File: src/rtl/pipe_hazard_ctrl_if.sv
// Hazard-controller bundle: ID/EX/MEM hazard inputs and pipeline-register strobes.
// The pipeline drives the master side; the controller is the slave.
interface pipe_hazard_ctrl_if #(
   parameter int unsigned REG_AW = 5,
   parameter int unsigned CNT_W  = 32
);
   logic [REG_AW-1:0] id_rs;
   logic [REG_AW-1:0] id_rt;
   logic              id_use_rs;
   logic              id_use_rt;
   logic              ex_memread;
   logic [REG_AW-1:0] ex_rd;
   logic              ex_br_taken;
   logic              ex_mdu_start;
   logic              mem_req;
   logic              mem_ready;
   logic              pc_wr;
   logic              ifid_wr;
   logic              ifid_flush;
   logic              idex_wr;
   logic              idex_flush;
   logic              exmem_wr;
   logic              exmem_flush;
   logic              mdu_busy;
   logic [CNT_W-1:0]  stall_cnt;

   modport master (
      output id_rs, id_rt, id_use_rs, id_use_rt, ex_memread, ex_rd, ex_br_taken,
             ex_mdu_start, mem_req, mem_ready,
      input  pc_wr, ifid_wr, ifid_flush, idex_wr, idex_flush, exmem_wr, exmem_flush,
             mdu_busy, stall_cnt
   );

   modport slave (
      input  id_rs, id_rt, id_use_rs, id_use_rt, ex_memread, ex_rd, ex_br_taken,
             ex_mdu_start, mem_req, mem_ready,
      output pc_wr, ifid_wr, ifid_flush, idex_wr, idex_flush, exmem_wr, exmem_flush,
             mdu_busy, stall_cnt
   );
endinterface

File: src/rtl/pipe_hazard_ctrl.sv
// Stall/flush sequencer for the 5-stage pipeline: load-use bubbles, branch flushes,
// multi-cycle MDU occupancy of EX and data-memory wait states.
module pipe_hazard_ctrl #(
   parameter int unsigned REG_AW  = 5,
   parameter int unsigned MDU_LAT = 4,
   parameter int unsigned CNT_W   = 32
) (
   input  logic             clk,
   input  logic             rst,
   pipe_hazard_ctrl_if.slave bus
);
   localparam int unsigned MdcW = $clog2(MDU_LAT + 1);
   localparam logic [MdcW-1:0] MdcInit = (MDU_LAT >= 2) ? MdcW'(MDU_LAT - 2) : '0;

   typedef enum logic [0:0] {StRun, StMduBusy} state_e;

   state_e            r_state;
   state_e            w_state_d;
   logic [MdcW-1:0]   r_mdu_cnt;
   logic [MdcW-1:0]   w_mdu_cnt_d;
   logic [CNT_W-1:0]  r_stall_cnt;

   logic w_mem_wait;
   logic w_load_use;
   logic w_pc_wr;
   logic w_ifid_wr;
   logic w_ifid_flush;
   logic w_idex_wr;
   logic w_idex_flush;
   logic w_exmem_wr;
   logic w_exmem_flush;

   assign w_mem_wait = bus.mem_req & ~bus.mem_ready;
   assign w_load_use = bus.ex_memread & (bus.ex_rd != REG_AW'(0)) &
                       ((bus.id_use_rs & (bus.id_rs == bus.ex_rd)) |
                        (bus.id_use_rt & (bus.id_rt == bus.ex_rd)));

   always_ff @(posedge clk or negedge rst) begin
      if (!rst) begin
         r_state     <= StRun;
         r_mdu_cnt   <= '0;
         r_stall_cnt <= '0;
      end else begin
         r_state   <= w_state_d;
         r_mdu_cnt <= w_mdu_cnt_d;
         if (!w_pc_wr) begin
            r_stall_cnt <= r_stall_cnt + CNT_W'(1);
         end
      end
   end

   always_comb begin
      w_state_d     = r_state;
      w_mdu_cnt_d   = r_mdu_cnt;
      w_pc_wr       = 1'b1;
      w_ifid_wr     = 1'b1;
      w_ifid_flush  = 1'b0;
      w_idex_wr     = 1'b1;
      w_idex_flush  = 1'b0;
      w_exmem_wr    = 1'b1;
      w_exmem_flush = 1'b0;
      if (!rst || w_mem_wait) begin
         // Reset or memory wait: everything frozen, state and counter hold.
         w_pc_wr    = 1'b0;
         w_ifid_wr  = 1'b0;
         w_idex_wr  = 1'b0;
         w_exmem_wr = 1'b0;
      end else if (r_state == StMduBusy) begin
         w_pc_wr       = 1'b0;
         w_ifid_wr     = 1'b0;
         w_idex_wr     = 1'b0;
         w_exmem_flush = 1'b1;
         if (r_mdu_cnt == '0) begin
            w_state_d = StRun;
         end else begin
            w_mdu_cnt_d = r_mdu_cnt - MdcW'(1);
         end
      end else if (bus.ex_mdu_start) begin
         w_pc_wr       = 1'b0;
         w_ifid_wr     = 1'b0;
         w_idex_wr     = 1'b0;
         w_exmem_flush = 1'b1;
         // The start cycle is itself the first of MDU_LAT stall cycles.
         if (MDU_LAT > 1) begin
            w_state_d   = StMduBusy;
            w_mdu_cnt_d = MdcInit;
         end
      end else if (bus.ex_br_taken) begin
         w_ifid_flush = 1'b1;
         w_idex_flush = 1'b1;
      end else if (w_load_use) begin
         w_pc_wr      = 1'b0;
         w_ifid_wr    = 1'b0;
         w_idex_flush = 1'b1;
      end
   end

   assign bus.pc_wr       = w_pc_wr;
   assign bus.ifid_wr     = w_ifid_wr;
   assign bus.ifid_flush  = w_ifid_flush;
   assign bus.idex_wr     = w_idex_wr;
   assign bus.idex_flush  = w_idex_flush;
   assign bus.exmem_wr    = w_exmem_wr;
   assign bus.exmem_flush = w_exmem_flush;
   assign bus.mdu_busy    = (r_state == StMduBusy);
   assign bus.stall_cnt   = r_stall_cnt;
endmodule
File: src/flat_wrapper.sv
// flat-port wrapper written by rule: the top's interface ports become plain ports
module pipe_hazard_ctrl_flat 
#(
   parameter int unsigned REG_AW  = 5,
   parameter int unsigned MDU_LAT = 4,
   parameter int unsigned CNT_W   = 32
)
  (clk, rst, bus_id_rs, bus_id_rt, bus_id_use_rs, bus_id_use_rt, bus_ex_memread, bus_ex_rd, bus_ex_br_taken, bus_ex_mdu_start, bus_mem_req, bus_mem_ready, bus_pc_wr, bus_ifid_wr, bus_ifid_flush, bus_idex_wr, bus_idex_flush, bus_exmem_wr, bus_exmem_flush, bus_mdu_busy, bus_stall_cnt);
  pipe_hazard_ctrl_if #(.REG_AW(REG_AW), .CNT_W(CNT_W)) bus_i ();
  input  logic clk;
  input  logic rst;
  input wire logic [$bits(bus_i.id_rs)-1:0] bus_id_rs;
  input wire logic [$bits(bus_i.id_rt)-1:0] bus_id_rt;
  input wire logic [$bits(bus_i.id_use_rs)-1:0] bus_id_use_rs;
  input wire logic [$bits(bus_i.id_use_rt)-1:0] bus_id_use_rt;
  input wire logic [$bits(bus_i.ex_memread)-1:0] bus_ex_memread;
  input wire logic [$bits(bus_i.ex_rd)-1:0] bus_ex_rd;
  input wire logic [$bits(bus_i.ex_br_taken)-1:0] bus_ex_br_taken;
  input wire logic [$bits(bus_i.ex_mdu_start)-1:0] bus_ex_mdu_start;
  input wire logic [$bits(bus_i.mem_req)-1:0] bus_mem_req;
  input wire logic [$bits(bus_i.mem_ready)-1:0] bus_mem_ready;
  output wire logic [$bits(bus_i.pc_wr)-1:0] bus_pc_wr;
  output wire logic [$bits(bus_i.ifid_wr)-1:0] bus_ifid_wr;
  output wire logic [$bits(bus_i.ifid_flush)-1:0] bus_ifid_flush;
  output wire logic [$bits(bus_i.idex_wr)-1:0] bus_idex_wr;
  output wire logic [$bits(bus_i.idex_flush)-1:0] bus_idex_flush;
  output wire logic [$bits(bus_i.exmem_wr)-1:0] bus_exmem_wr;
  output wire logic [$bits(bus_i.exmem_flush)-1:0] bus_exmem_flush;
  output wire logic [$bits(bus_i.mdu_busy)-1:0] bus_mdu_busy;
  output wire logic [$bits(bus_i.stall_cnt)-1:0] bus_stall_cnt;
  assign bus_i.id_rs = bus_id_rs;
  assign bus_i.id_rt = bus_id_rt;
  assign bus_i.id_use_rs = bus_id_use_rs;
  assign bus_i.id_use_rt = bus_id_use_rt;
  assign bus_i.ex_memread = bus_ex_memread;
  assign bus_i.ex_rd = bus_ex_rd;
  assign bus_i.ex_br_taken = bus_ex_br_taken;
  assign bus_i.ex_mdu_start = bus_ex_mdu_start;
  assign bus_i.mem_req = bus_mem_req;
  assign bus_i.mem_ready = bus_mem_ready;
  assign bus_pc_wr = bus_i.pc_wr;
  assign bus_ifid_wr = bus_i.ifid_wr;
  assign bus_ifid_flush = bus_i.ifid_flush;
  assign bus_idex_wr = bus_i.idex_wr;
  assign bus_idex_flush = bus_i.idex_flush;
  assign bus_exmem_wr = bus_i.exmem_wr;
  assign bus_exmem_flush = bus_i.exmem_flush;
  assign bus_mdu_busy = bus_i.mdu_busy;
  assign bus_stall_cnt = bus_i.stall_cnt;
  pipe_hazard_ctrl #(.REG_AW(REG_AW), .MDU_LAT(MDU_LAT), .CNT_W(CNT_W)) u_core (.clk(clk), .rst(rst), .bus(bus_i));
endmodule
File: config.mk
export PLATFORM = asap7
export DESIGN_NAME = pipe_hazard_ctrl_flat
export DESIGN_NICKNAME = d
export VERILOG_FILES = /design/src/rtl/pipe_hazard_ctrl_if.sv /design/src/rtl/pipe_hazard_ctrl.sv /design/src/flat_wrapper.sv
export SDC_FILE = /design/constraint.sdc
export NUM_CORES = 1
export LEC_CHECK = 0
export BUFFER_PORTS_ARGS = -buffer_cell BUFx4_ASAP7_75t_R
export CAP_MARGIN = 20
export CORE_UTILIZATION = 35
export CORNER = BC
export CTS_CLUSTER_SIZE = 16
export DETAILED_ROUTE_END_ITERATION = 12
export PLACE_DENSITY_LB_ADDON = 0.08
export SKIP_CTS_REPAIR_TIMING = 1
export SKIP_LAST_GASP = 1
export SLEW_MARGIN = 0
export SYNTH_ARGS = -nofsm -noshare
export SYNTH_HDL_FRONTEND = slang
export SYNTH_SLANG_ARGS = --single-unit
File: constraint.sdc
# times in ps, capacitances in fF
create_clock -name clk -period 810 [get_ports clk]
set_input_delay 40.5 -clock clk [delete_from_list [all_inputs] [get_ports clk]]
set_output_delay 40.5 -clock clk [all_outputs]
set_load 0.5 [all_outputs]
File: asap7_excerpts/config.mk
# Excerpt of asap7/config.mk
# A value set with ?= is a default, which the design's own settings replace.
export DONT_USE_CELLS          = *x1p*_ASAP7* *xp*_ASAP7*
export DONT_USE_CELLS          += SDF* ICG*
export PLACE_DENSITY ?= 0.60
export MIN_ROUTING_LAYER       ?= M2
export MIN_CLK_ROUTING_LAYER   ?= M4
export MAX_ROUTING_LAYER       ?= M7
File: asap7_excerpts/tech.lef
# Excerpt of asap7/lef/asap7_tech_1x_201209.lef
LAYER M2
  TYPE ROUTING ;
  DIRECTION HORIZONTAL ;
  WIDTH 0.018 ;
  PITCH 0.045 0.036 ;
END M2
LAYER M3
  TYPE ROUTING ;
  DIRECTION VERTICAL ;
  PITCH 0.036 ;
  WIDTH 0.018 ;
END M3
LAYER M4
  TYPE ROUTING ;
  DIRECTION HORIZONTAL ;
  PITCH 0.048 ;
  WIDTH 0.024 ;
END M4
LAYER M5
  TYPE ROUTING ;
  DIRECTION VERTICAL ;
  PITCH 0.048 ;
  WIDTH 0.024 ;
END M5
LAYER M6
  TYPE ROUTING ;
  DIRECTION HORIZONTAL ;
  PITCH 0.064 ;
  WIDTH 0.032 ;
END M6
LAYER M7
  TYPE ROUTING ;
  DIRECTION VERTICAL ;
  PITCH 0.064 ;
  WIDTH 0.032 ;
  TYPE ROUTING ;
  DIRECTION VERTICAL ;
END M7
# Excerpt of asap7/lef/asap7sc7p5t_28_R_1x_220121a.lef
SITE asap7sc7p5t
  CLASS CORE ;
  SIZE 0.054 BY 0.270 ;
END asap7sc7p5t
File: asap7_excerpts/setRC.tcl
# Excerpt of asap7/setRC.tcl
# kohm/um and fF/um, for estimates until the routed wires are extracted.
set_layer_rc -layer M2 -resistance 4.62311E-02 -capacitance 1.84542E-01
set_layer_rc -layer M3 -resistance 3.63251E-02 -capacitance 1.53955E-01
set_layer_rc -layer M4 -resistance 2.03083E-02 -capacitance 1.89434E-01
set_layer_rc -layer M5 -resistance 1.93005E-02 -capacitance 1.71593E-01
set_layer_rc -layer M6 -resistance 1.18619E-02 -capacitance 1.76146E-01
set_layer_rc -layer M7 -resistance 1.25311E-02 -capacitance 1.47030E-01
set_wire_rc -signal -resistance 3.23151E-02 -capacitance 1.73323E-01
set_wire_rc -clock -resistance 5.13971E-02 -capacitance 1.44549E-01
File: asap7_excerpts/cells.lib
/* Excerpt of the cell library that the flow read, with its values unchanged. It holds, for a
   selection of cell families, the type with the most instances after synthesis. Some cells of the
   worst setup path after layout are included. Some of that path's arcs have their delay table, in
   full. The other tables are samples, cut to their first index points. All files have the units and
   conditions of the first. Everything else is left out. */
/* asap7/lib/NLDM/asap7sc7p5t_INVBUF_RVT_FF_nldm_220122.lib.gz */
library (asap7sc7p5t_INVBUF_RVT_FF_nldm_211120) {
  delay_model : table_lookup;
  capacitive_load_unit (1,ff);
  leakage_power_unit : "1pW";
  time_unit : "1ps";
  voltage_unit : "1V";
  nom_temperature : 0;
  nom_voltage : 0.77;
  operating_conditions (PVT_0P77V_0C) {
    process : 1;
    temperature : 0;
    voltage : 0.77;
  }
  cell (INVx1_ASAP7_75t_R) {
    area : 0.04374;
    leakage_power () {
      value : 32.6162;
    }
    pin (Y) {
      direction : output;
      function : "!A";
    }
    pin (A) {
      direction : input;
      capacitance : 0.683716;
    }
  }
}
/* asap7/lib/NLDM/asap7sc7p5t_SIMPLE_RVT_FF_nldm_211120.lib.gz */
library (asap7sc7p5t_SIMPLE_RVT_FF_nldm_250407) {
  lu_table_template (delay_template_7x7) {
    variable_1 : input_net_transition;
    variable_2 : total_output_net_capacitance;
  }
  cell (OR3x1_ASAP7_75t_R) {
    area : 0.08748;
    cell_leakage_power : 72.8067;
    leakage_power () {
      value : 72.8067;
    }
    pin (Y) {
      direction : output;
      function : "(A) + (B) + (C)";
    }
    pin (A) {
      direction : input;
      capacitance : 0.653695;
    }
    pin (B) {
      direction : input;
      capacitance : 0.613187;
    }
    pin (C) {
      direction : input;
      capacitance : 0.646268;
    }
  }
  cell (OR4x1_ASAP7_75t_R) {
    area : 0.10206;
    pin (Y) {
      direction : output;
      function : "(A) + (B) + (C) + (D)";
      timing () {
        related_pin : "B";
        timing_sense : positive_unate;
        timing_type : combinational;
        cell_fall (delay_template_7x7) {
          index_1 ("5, 10, 20, 40, 80, 160, 320");
          index_2 ("0.72, 1.44, 2.88, 5.76, 11.52, 23.04, 46.08");
          values ( \
            "23.7375, 26.6206, 31.3224, 39.2383, 53.3601, 80.29, 133.599", \
            "24.6858, 27.5613, 32.2623, 40.1823, 54.3012, 81.2437, 134.549", \
            "26.8262, 29.6945, 34.3977, 42.3257, 56.4516, 83.3903, 136.705", \
            "30.6761, 33.656, 38.4304, 46.4657, 60.6175, 87.5741, 140.866", \
            "36.7553, 39.7957, 44.6894, 52.8877, 67.3359, 94.4555, 147.783", \
            "47.0093, 50.2154, 55.2873, 63.6032, 78.1147, 105.36, 159.013", \
            "63.9752, 67.4709, 72.9623, 81.5975, 96.3486, 123.581, 177.147" \
          );
        }
      }
    }
    pin (A) {
      direction : input;
      capacitance : 0.65693;
    }
    pin (B) {
      direction : input;
      capacitance : 0.613645;
    }
    pin (C) {
      direction : input;
      capacitance : 0.612334;
    }
    pin (D) {
      direction : input;
      capacitance : 0.630443;
    }
  }
  cell (XNOR2x2_ASAP7_75t_R) {
    area : 0.16038;
    cell_leakage_power : 154.365;
    leakage_power () {
      value : 154.365;
    }
    pin (Y) {
      direction : output;
      function : "(A * B) + (!A * !B)";
    }
    pin (A) {
      direction : input;
      capacitance : 1.08224;
    }
    pin (B) {
      direction : input;
      capacitance : 1.01434;
    }
  }
}
/* asap7/lib/NLDM/asap7sc7p5t_SEQ_RVT_FF_nldm_220123.lib */
library (asap7sc7p5t_SEQ_RVT_FF_nldm_220123) {
  lu_table_template (delay_template_7x7) {
    variable_1 : input_net_transition;
    variable_2 : total_output_net_capacitance;
  }
  power_lut_template (passive_power_template_7x1) {
    variable_1 : input_transition_time;
  }
  cell (DFFASRHQNx1_ASAP7_75t_R) {
    area : 0.37908;
    leakage_power () {
      value : 190.671;
    }
    pin (QN) {
      direction : output;
      function : "IQN";
      timing () {
        related_pin : "CLK";
        timing_sense : non_unate;
        timing_type : rising_edge;
        cell_fall (delay_template_7x7) {
          index_1 ("5, 10, 20, 40, 80, 160, 320");
          index_2 ("0.72, 1.44, 2.88, 5.76, 11.52, 23.04, 46.08");
          values ( \
            "36.5224, 40.4407, 46.7566, 56.3899, 71.9257, 99.6584, 153.253", \
            "38.0546, 41.9779, 48.2945, 57.9249, 73.4601, 101.169, 154.744", \
            "40.8568, 44.7739, 51.0991, 60.73, 76.2625, 103.966, 157.508", \
            "45.0069, 48.9207, 55.2367, 64.8754, 80.4174, 108.155, 161.747", \
            "50.5199, 54.4289, 60.7485, 70.3828, 85.9414, 113.695, 167.257", \
            "57.7569, 61.6462, 67.9493, 77.5765, 93.1119, 120.851, 174.49", \
            "66.8251, 70.6945, 76.9778, 86.5942, 102.135, 129.85, 183.41" \
          );
        }
      }
    }
    pin (CLK) {
      direction : input;
      capacitance : 0.503152;
      internal_power () {
        when : "(!D * !RESETN * !SETN * !QN)";
        rise_power (passive_power_template_7x1) {
          index_1 ("5, 10");
          values ( \
            "0.3345, 0.32966" \
          );
        }
      }
    }
    pin (D) {
      direction : input;
      capacitance : 0.623429;
    }
    pin (RESETN) {
      direction : input;
      capacitance : 0.802909;
    }
    pin (SETN) {
      direction : input;
      capacitance : 1.16446;
    }
    ff (IQN,IQNN) {
      clear : "!SETN";
      clocked_on : "CLK";
      next_state : "!D";
      preset : "!RESETN";
    }
  }
}
# Use of the excerpt's cells after synthesis
# synth_cells_by_type
cell_type,count,total_area_um2
INVx1,39,1.706
DFFASRHQNx1,36,13.647
XNOR2x2,31,4.972
OR3x1,12,1.050
OR4x1,7,0.714
types not in the excerpt (24),75,7.669
all cells,200,29.758

# Worst setup path after layout, arc by arc
# Extracted parasitics: loads include the wires, and delays are computed at the effective capacitance, not at the whole load.
# layout_launch
path_kind,register -> register
launch_clk_at_ps,36.9
# layout_path_arcs
cell_type,pins,edges,input_wire_delay_ps,input_slew_ps,load_fF,cell_delay_ps
DFFASRHQNx1,CLK->QN,rise->fall,0.0,22.5,3.71,54.3
OR4x1,B->Y,fall->fall,0.2,31.8,2.92,36.7
OR4x1,D->Y,fall->fall,0.4,21.8,0.79,28.3
AO21x2,B->Y,fall->fall,0.1,10.5,4.17,23.5
OR5x2,D->Y,fall->fall,0.5,15.6,3.44,44.7
OR3x2,B->Y,fall->fall,0.3,19.8,11.99,42.0
OR3x4,C->Y,fall->fall,1.8,39.8,0.97,37.8
XNOR2x2,B->Y,fall->rise,0.1,11.5,0.72,21.0
# layout_path_end
arrival_time_ps,328.7
required_time_ps,835.2
path_slack_ps,506.6

==> results.rst <==
.. list-table::
   :header-rows: 1

   * - Metric
     - Value
   * - Status
     - completed
   * - Pwr/cell area
     - 5400 nW/µm²
   * - Number of hold violations in the final report
     - 0
   * - Max-cap viol count
     - 0
   * - Clock Skew
     - 2.89 ps
   * - Internal reg-to-reg setup slack
     - 507 ps
   * - Count of routing violations after the opening detailed-route iteration
     - 62
   * - Number of storage elements in the synthesis netlist
     - 36
   * - Sequential fraction of the synthesis area
     - a little under half
   * - Final count of pins violating max slew
     - 0
   * - Kind of critical path
     - flop to flop
   * - Effective utilization at floorplan
     - 36.4%
   * - Die area
     - 126 µm²
   * - Core ar.
     - 81.8 µm²
   * - Post-synthesis to final-layout area growth
     - 33.4%
   * - Final Wtd Congestion
     - 0.514
   * - Final HPWL from detailed placement
     - 432 µm
   * - Port-buffer cells
     - 63
   * - Post-route setup TNS
     - 0 ps
   * - Max Fclk
     - 3300 MHz
   * - Cell row count
     - 33
   * - Count of vias placed by the detailed router
     - 2011
   * - Die Span X
     - 11.2 µm
   * - DR pass1 iterations
     - 3
   * - Synth warnings
     - 1
   * - Post-synthesis async set-or-reset flop share
     - between 90% and 100%
   * - TritonCTS clock tree
     - done
   * - Number of buffers created by CTS
     - 5
   * - Relative max-transition margin
     - 76.5%
   * - Largest net degree at the start of global routing
     - 38
   * - Cell leakage power
     - 0.0237 µW
   * - Fraction of final layout cells with drive strength greater than 1
     - 44.8%
   * - CTS clock-pin slew for the worst setup and hold paths
     - 23 ps
   * - Setup violation total in the final timing report
     - 0
   * - Count of clock tree sinks
     - 36
   * - DRC errors left
     - 0
   * - Unrepaired setup endpoints after global routing
     - no
   * - Largest driver fanout on the critical path
     - 13
   * - Vias per cell
     - between 5 and 6
   * - Final antenna-violating net count
     - 0
   * - Total Routing Usage GR
     - 5.49%
   * - Final instance count without filler cells
     - 365
   * - Hold Path Class
     - input port to asynchronous set/reset pin
   * - Number of nets in the final layout
     - 322
   * - Top-count cell post-synth
     - INVx1
   * - Area occupied by multi-input gates
     - 13.7 µm²
   * - Number of fill cells
     - 476
   * - Reg area
     - 13.6 µm²
   * - Cells taking the most area after synthesis
     - DFFASRHQNx1 46%, XNOR2x2 17%, INVx1 5.7%
   * - Main flop type after synthesis
     - DFFASRHQNx1
   * - Via count of the first global-routing pass
     - 1981
   * - Final design instance area without fill
     - 39.7 µm²
   * - Inserted Diodes
     - 0
   * - Period minus WS final
     - a little over 300 ps
   * - Mean routed wirelength per cell
     - 1.44 µm
   * - Clock network latency to the later pin of the worst-skew pair
     - 38 ps
   * - Wire length reported by the detailed router
     - 527 µm
   * - CTS Buffer Depth
     - 2
   * - I/O Pins
     - 64
   * - Number of distinct library cell variants in the gate-level netlist after synthesis
     - 29
   * - Cell area reported after detailed placement
     - a little under 40 µm²
   * - Worst endpoint data arrival time
     - 329 ps
   * - Worst Max-Slew Pin Slew
     - 75.3 ps
   * - Remaining global-route overflow
     - 0
   * - Buffer type at the clock tree root
     - BUFx2
   * - Inst Count DP
     - 357
   * - Vertical die dimension
     - 11.2 µm
   * - Commonest cells in the synthesized netlist
     - 39 x INVx1, 36 x DFFASRHQNx1, 31 x XNOR2x2
   * - Worst IR Drop VDD
     - 960 µV
   * - Gate Count Post-Synth
     - 200
   * - First-pass GRT wire length
     - 880 µm
   * - Share of the core filled with cells
     - 48.5%
   * - Post-Syn Area per Cell
     - 0.149 µm²
   * - Most area-hungry cell type in the Yosys netlist
     - DFFASRHQNx1
   * - H-Tree Depth
     - 2
   * - Kind of start point of the critical path
     - flop
   * - Share of the cycle needed by the critical path after routing
     - 37.5%
   * - Post-Synthesis Cell Area
     - 29.8 µm²
   * - Synth top area share
     - roughly 46%
   * - Required time of the critical path
     - 835 ps
   * - Nature of the critical path endpoint
     - flop
where the power goes:
part / total [µW] / leakage, µW / switching (µW) / internal (µW)
Clock: 38.0 / 0.000457 / 21.0 / 17.0
Sequential: 90.9 / 0.00419 / 15.9 / 74.9
Combinational: 85.5 / 0.0190 / 30.1 / 55.4
cells in the final DEF (no fill, tap or decap), drive strengths merged, types with 4 or more instances in the layout:
cell / n
AND2: 7
AO21: 4
BUF: 71
DFFASRHQN: 36
INV: 39
NOR2: 9
OA21: 7
OAI21: 7
OR2: 5
OR3: 21
OR4: 8
TIEHI: 36
XNOR2: 32
flip-flops by register name (all words and copies together), names as in the netlist:
signal / cells
u_core.bus.mdu_busy: 1
u_core.bus.stall_cnt: 32
u_core.r_mdu_cnt: 3
cell type report:
class,count,area share (%)
tie,36,3.97
sequential,36,34.4
timing repair buffer,63,16.2
inverter,39,4.30
multi-input combinational,117,34.6
clock buffer,8,1.73
tap,66,4.85
cell families (layout without fill, tap and decap cells):
kind of cell / count (synthesis) / in the layout / share of synthesized area [%]
flip-flops: 36 / 36 / 45.9
AND/OR/NAND/NOR: 60 / 60 / 19.5
buffers and inverters: 46 / 110 / 7.84
XOR/XNOR: 32 / 32 / 17.3
AO/OA/AOI/OAI: 25 / 25 / 9.31
other: 1 / 36 / 0.147
worst max-delay path: stages, from the launching register on:
cell and delay (ps):
DFFASRHQNx1 54, OR4x1 37, OR4x1 28, AO21x2 24
OR5x2 45, OR3x2 42, OR3x4 38, XNOR2x2 21
per-stage QoR:
step	setup WS (ps)	power [µW]	hold WS (ps)
floorplan	531	146	23.6
global placement	511	179	40.6
detailed placement	509	179	40.5
CTS	507	216	11.3
global route	501	223	10.3
finish	507	214	8.09
worst paths after layout:
kind,from,to,cells after the start
worst max-delay path,u_core.bus.stall_cnt[1],u_core.bus.stall_cnt[23],7
worst min-delay path,rst,u_core.r_mdu_cnt[1],1
worst max register to register,u_core.bus.stall_cnt[1],u_core.bus.stall_cnt[23],7
worst min register to register,u_core.r_mdu_cnt[2],u_core.r_mdu_cnt[2],1
max in group asynchronous,rst,u_core.bus.stall_cnt[7],1
min in group clk,bus_ex_mdu_start,u_core.r_mdu_cnt[0],3
metal layers:
layer	routed length, µm	GRT usage [%]
M2	192	11.2
M3	232	9.56
M4	80	4.39
M5	22	2.25
M6	0	0
M7	0	0
Note: power is estimated with default switching activity, not from simulation.
